$ cat src/rtl/mult_add.sv
// mult_add: single-lane signed integer ALU with fused multiply-accumulate.
//
// Each clock edge loads one result into the accumulator register, and data_o
// shows that register. In plain mode the lane adds or subtracts a_i and b_i.
// In FMA mode it either loads the product a_i*b_i (first element), or it adds
// the product to the accumulator or subtracts it from the accumulator.
//
// Ports:
//   clk_i            clock, rising edge
//   reset_i          asynchronous active-high reset (acc = 0, overflow = 0)
//   a_i, b_i         signed operands, vdw_p bits
//   alu_op_i         0 = add, 1 = subtract
//   use_fma_i        1 = multiply-accumulate mode
//   fma_first_i      load product instead of accumulating (FMA mode only)
//   data_o           registered result / accumulator
//   flag_overflow_o  registered signed-overflow flag of the last operation
//   flag_zero_o      data_o == 0
//   flag_negative_o  sign bit of data_o
module mult_add #(
  parameter int vdw_p = 32
) (
  input  logic             clk_i,
  input  logic             reset_i,
  input  logic [vdw_p-1:0] a_i,
  input  logic [vdw_p-1:0] b_i,
  input  logic             alu_op_i,
  input  logic             use_fma_i,
  input  logic             fma_first_i,
  output logic [vdw_p-1:0] data_o,
  output logic             flag_overflow_o,
  output logic             flag_zero_o,
  output logic             flag_negative_o
);

  localparam int W = vdw_p;

  logic [W-1:0] acc_reg, acc_next;
  logic         ovf_reg, ovf_next;

  // Full-width signed product. Both operands are sign-extended to 2W bits,
  // so the multiply is exact.
  logic signed [2*W-1:0] a_ext, b_ext, prod_full;
  logic [W-1:0]          product;
  logic                  prod_ovf;

  assign a_ext     = {{W{a_i[W-1]}}, a_i};
  assign b_ext     = {{W{b_i[W-1]}}, b_i};
  assign prod_full = a_ext * b_ext;
  assign product   = prod_full[W-1:0];

  // The product fits in W bits only when the upper W+1 bits are all copies
  // of the sign bit.
  assign prod_ovf = ~((&prod_full[2*W-1:W-1]) | ~(|prod_full[2*W-1:W-1]));

  // Plain mode and FMA accumulate share one adder. In FMA mode the
  // accumulator takes A's place and the product takes B's place.
  logic [W-1:0] opnd_x, opnd_y, sum;
  logic         sx, sy, sr, arith_ovf;

  assign opnd_x = use_fma_i ? acc_reg : a_i;
  assign opnd_y = use_fma_i ? product : b_i;
  assign sum    = alu_op_i ? (opnd_x - opnd_y) : (opnd_x + opnd_y);

  assign sx = opnd_x[W-1];
  assign sy = opnd_y[W-1];
  assign sr = sum[W-1];

  // Add overflows when the operand signs match and the result sign differs.
  // Subtract overflows when the operand signs differ and the result sign
  // differs from the minuend.
  assign arith_ovf = alu_op_i ? ((sx != sy) && (sr != sx))
                              : ((sx == sy) && (sr != sx));

  always_comb begin
    acc_next = sum;
    ovf_next = arith_ovf;
    if (use_fma_i) begin
      if (fma_first_i) begin
        acc_next = product;
        ovf_next = prod_ovf;
      end else begin
        ovf_next = prod_ovf | arith_ovf;
      end
    end
  end

  always_ff @(posedge clk_i or posedge reset_i) begin
    if (reset_i) begin
      acc_reg <= '0;
      ovf_reg <= 1'b0;
    end else begin
      acc_reg <= acc_next;
      ovf_reg <= ovf_next;
    end
  end

  assign data_o          = acc_reg;
  assign flag_overflow_o = ovf_reg;
  assign flag_zero_o     = (acc_reg == '0);
  assign flag_negative_o = acc_reg[W-1];

endmodule

$ cat config.mk
export PLATFORM = ihp-sg13g2
export DESIGN_NAME = mult_add
export DESIGN_NICKNAME = d
export VERILOG_FILES = /design/src/rtl/mult_add.sv
export SDC_FILE = /design/constraint.sdc
export NUM_CORES = 2
export LEC_CHECK = 0
export ABC_AREA = 1
export ABC_CLOCK_PERIOD_IN_PS = 5100
export BUFFER_PORTS_ARGS = -buffer_cell sg13g2_buf_2
export CAP_MARGIN = 10
export CORE_UTILIZATION = 57
export CTS_BUF_LIST = sg13g2_buf_16
export CTS_CLUSTER_DIAMETER = 50
export CTS_CLUSTER_SIZE = 5
export DETAILED_ROUTE_END_ITERATION = 8
export PLACE_DENSITY_LB_ADDON = 0.12
export SETUP_SLACK_MARGIN = 0.5
export SYNTH_ARGS = -nofsm -noshare
export SYNTH_HDL_FRONTEND = slang
export SYNTH_SLANG_ARGS = --single-unit
export TNS_END_PERCENT = 50
$ cat constraint.sdc
create_clock -name clk_i -period 5.1 [get_ports clk_i]
set_input_delay 0.765 -clock clk_i [delete_from_list [all_inputs] [get_ports clk_i]]
set_output_delay 0.765 -clock clk_i [all_outputs]
set_load 0.03 [all_outputs]
# Yosys cells after proc, flatten, opt, wreduce, memory -nomap -nowiden
# Index checks and enable logic that the tools add are counted.
# op_classes
addsub	2
multipliers	1
n_div	0
magnitude_cmp	0
n_eq_ne	3
shifts	0
n_mux	8
bitwise_logic	4
reduce_logical	5
# ops
operator	count
two-way mux 32 bit	5
multiplier 32 x 32 -> 64 bit	1
AND reduction 33 bit	1
OR reduction 33 bit	1
adder 32 bit	1
zero test 32 bit	1
subtractor 32 bit	1
two-way mux 1 bit	3
logical AND 1 bit	2
inequality test 1 bit	2
inverter 1 bit	2
OR 1 bit	2
== test 1 bit	1
# totals
reg_bits	33
latch_bits	0
ramBits	0
mem_bits_ro	0
input_bits	69
output_inout_bits	35
word_cells	25
mem_count	0

# Longest topological paths before layout
# depth
ltp_word	10
mapped_depth	75

# Least setup slack after synthesis
# OpenSTA, ideal clock, no wires.
# synth_timing
kind	in2reg
startpoint	input a_i[6]
endpoint	register ovf_reg, in the netlist flag_overflow_o
setup_ps	119
arrival_time_ps	5139
setup_slack_ps	-158
stages	48
path_buffers	5
cell_sequence	buf_16 > buf_16 > buf_8 > buf_8 > nor2_1 > xnor2_1 > xnor2_1 > xnor2_1 > xor2_1 > xor2_1 > xor2_1 > xor2_1 > xor2_1 > xor2_1 > xor2_1 > xor2_1 > xor2_1 > xor2_1 > [12 not listed] > nand2_2 > nand2_1 > nand2_2 > nand2_2 > nand2_2 > nand2_1 > nand2_2 > nand2_2 > nand2_1 > nand2_2 > nand2_1 > nand2_2 > a21oi_1 > xnor2_1 > nor2b_2 > nand3_1 > nand2_1 > nand2_2
# synth_via
elab_chain_len	10
elab_cells_between_ends	20
classes_between	add/sub: 2; mul: 1; eq/ne: 3; mux: 6; bitwise: 4; reduce/logical: 4
# synth_lines
element	line	text
start: declaration	24	input logic [vdw_p-1:0] a_i,
multiplier 32 x 32 -> 64 bit	48	assign prod_full = a_ext * b_ext;
two-way mux 32 bit	61	assign opnd_y = use_fma_i ? product : b_i;
adder 32 bit / subtractor 32 bit (equally long branches)	62	assign sum = alu_op_i ? (opnd_x - opnd_y) : (opnd_x + opnd_y);
two-way mux 32 bit	62	
inequality test 1 bit	71, 72	
logical AND 1 bit, on equally long branches	72, 71	
two-way mux 1 bit	71	assign arith_ovf = alu_op_i ? ((sx != sy) && (sr != sx))
OR 1 bit	82	ovf_next = prod_ovf | arith_ovf;
two-way mux 1 bit	78	if (fma_first_i) begin
two-way mux 1 bit *	77	if (use_fma_i) begin
named net ovf_next	38	logic ovf_reg, ovf_next;
end signal: assignment	93	ovf_reg <= ovf_next;
end: declaration	38	
# Mark *: on every way through the listed nets, which the timed path passes. The rest lies on a longest branch.

# Final worst setup path
# layout_timing
startpoint	input b_i[4]
endpoint	register acc_reg[18], in the netlist data_o[18]
# layout_via
elab_chain_len	6
elab_cells_between_ends	7
classes_between	add/sub: 2; mul: 1; mux: 4
# layout_lines
element	line	text
start: declaration	25	input logic [vdw_p-1:0] b_i,
multiplier 32 x 32 -> 64 bit	48	
two-way mux 32 bit	61	
adder 32 bit / subtractor 32 bit (equally long branches)	62	
two-way mux 32 bit	62	
two-way mux 32 bit	78	
two-way mux 32 bit *	77	
named net acc_next[18]	37	logic [W-1:0] acc_reg, acc_next;
end signal: assignment	92	acc_reg <= acc_next;
end: declaration	37	
# Marked as above.

==> flow_summary.yaml <==
die:
  ios: 104
  nWellTaps: 0
  dieArea_um2: 184000
  chipHeight_um: 429
  initial_core_util_pct: 57.7
  fp.coreArea_um2: 153000
  rows: 103
  die_width_um: 429
yosys:
  ys_ff_latch: 33
  synth_warnings: 1
  seq_area_frac_synth_pct: 1.83
  ys.flop_type: "dfrbpq_1"
  avgSynthCellArea_um2: 10.3
  synthCells: 8610
  syn_area_um2: 88400
  synthDistinctLibCells: 36
  syn-num-nets: 8679
finish:
  drive_gt1_share_pct: 8.78
  area_growth_syn_to_layout_pct: 33.1
  post-route-cell-area_um2: 118000
  nets: 12500
  mostFrequentLayoutCells: "buf_1 (3,705), nand2_1 (1,697), xnor2_1 (1,073)"
  antenna_cells: 0
  layout_commonest_cell: "buf_1"
  nFillCells: 7892
worst_setup_path:
  worstPathMaxFanout: 8
  start_kind: "primary input"
  reg2reg_setup_slack_ns: 0.75
  critical_path.top_delay_family: "buffers and inverters"
  cp-end-kind: "flop"
  required_ns: 5.15
  slowest_stage: "xnor2_1"
  slowest_delay_ns: 0.21
  crit_top_cell: "buf_1"
  crit_buf_inv: 29
  cp.arrival_ns: 6.22
  crit_type: "primary input to flop"
placement:
  dpl_cell_area_um2: 113000
  place.detailed.hpwl_um: 212000
  port_buffers: 103
  globalplace.congestion: 0.534
routing:
  viasPerCell: 5.25
  routed-via-count: 65200
  routedWlPerCell_um: 19.7
  drtPass1Iterations: 5
  ant_nets: 0
  wl_metal2_um: 123000
  drtIter0Drc: 4382
  wl_metal4_um: 28600
  finalWirelength_um: 245000
  drc_errors: 0
  metal3_length_um: 92600
clock_network:
  path_clk_slew_ns: 0.03
  clockRootBuffer: "buf_16"
  cts-buffers-inserted: 9
  cts_hold_buf: 0
  clkSinkCount: 33
  worstSkewPairLatency_ns: 0.17
  cts_max_path_buffers: 2
  htreeDepth: 3
  cts_tree: "built"
timing:
  timing.final.crit_share_pct: 121
  setup_ws_ns: -1.07
  fmax_ghz: 0.162
  drv_slew: 0
  finalHoldViolations: 0
  fin_hold_ws_ns: 0.593
  skew_ns: 0.00968
  relSlewSlack_pct: 81.6
  rsz0062_at_grt: "true"
  worst_pin_slew_ns: 0.463
  setup_violations: 13
  period_needed_ns: 6.17
  drv_fanout: 0
global_route:
  grt_pass1_wl_um: 379000
  grt_start_max_net_pins: 9
  grt.overflow.total: 0
  grt_pass1_vias: 59500
  antenna_found_initial: 2
  grt.total_usage_pct: 16.7
min_path:
  hold_class: "flop to flop"
run_status:
  status: "finished, violations left"
  violations: "setup timing"
flow_run:
  cap_viol_max_count: 0
==> synth_stat cells (15+ instances only) <==
cell type	number	area share (%)
buf_16	52	2.7
and2_1	267	2.7
nor2_1	687	5.6
nor2_2	35	0.43
a21o_1	256	3.7
inv_1	909	5.6
buf_4	73	1.2
a22oi_1	53	0.65
xnor2_1	1073	18
inv_2	39	0.32
nand2_1	1754	14
nand3_1	260	2.7
a21oi_2	34	0.56
buf_8	64	1.7
or2_1	15	0.15
nand2b_1	285	2.9
o21ai_1	303	3.1
nand3b_1	15	0.22
nor3_1	32	0.33
a21oi_1	596	6.1
nand2_2	288	3.5
buf_1	81	0.67
nand2b_2	25	0.41
xor2_1	1050	17
dfrbpq_1	33	1.8
buf_2	135	1.4
nor2b_1	158	1.6
==> tightest hold or removal path: stages (launching register included) <==
cell	delay (ns)
dfrbpq_1	0.23
o21ai_1	0.13
inv_1	0.07
nand2_1	0.06
a22oi_1	0.07
==> per-layer routing <==
| layer | vias up | global-route usage (%) | share of wire, % |
|---|---|---|---|
| Metal1 | 34000 | - | - |
| Metal5 | - | 0.0463 | 0.27 |
| Metal4 | 67 | 2.61 | 12 |
| Metal3 | 3269 | 23.5 | 38 |
| Metal2 | 27900 | 42.8 | 50 |
==> registers in the layout, summed over array words and instances (netlist names) <==
signal	flops
data_o	32
flag_overflow_o	1
==> logic make-up (layout without fill, tap and decap cells) <==
family	Yosys count	count (layout)	synth area share, %
flops	33	33	1.83
buf+inv	1354	5181	13.6
simple gates	3848	3848	35.5
xor+xnor	2123	2123	34.9
compound gates	1252	1252	14.3
==> worst paths after layout <==
check	startpoint	to	cells past startpoint
setup / recovery	b_i[4]	data_o[18]$_DFF_PP0_	61
hold / removal	data_o[0]$_DFF_PP0_	data_o[0]$_DFF_PP0_	4
setup reg to reg	data_o[1]$_DFF_PP0_	data_o[18]$_DFF_PP0_	49
hold reg to reg	data_o[0]$_DFF_PP0_	data_o[0]$_DFF_PP0_	4
max in group asynchronous	reset_i	data_o[30]$_DFF_PP0_	4
min in group asynchronous	reset_i	data_o[2]$_DFF_PP0_	2
==> through the flow <==
stage          setup slack [ns]  instances  setup TNS (ns)  utilization [%]
2_1_floorplan            -0.120       8610          -0.147                -
3_3_place_gp             -0.951      12100           -7.00             74.0
3_5_place_dp              -1.16      12100           -9.61             74.0
4_1_cts                  -0.658      12400           -5.33             76.2
5_1_grt                   -1.49      12400          -15.93             76.8
6_report                  -1.07      12400           -9.56             76.8
==> final cells by class <==
| class | instances | area, µm² | share of cell area (%) |
|---|---|---|---|
| multi-input cells | 7223 | 75300 | 64.1 |
| inverters | 949 | 5260 | 4.48 |
| flip-flops and latches | 33 | 1620 | 1.37 |
| repair buffers | 4216 | 34900 | 29.7 |
| clock inverters | 7 | 38.1 | 0.0324 |
| clock buffers | 9 | 408 | 0.347 |
==> timing repair <==
item / 4_1_cts / 5_1_grt
pin swaps: 248 / 201
setup buffers: 252 / 86
resized for setup: 179 / 78
setup endpoints to repair: 19 / 20
Power is not shown: default switching activity piles up to over one toggle a cycle in this logic, so the estimate is an artifact.
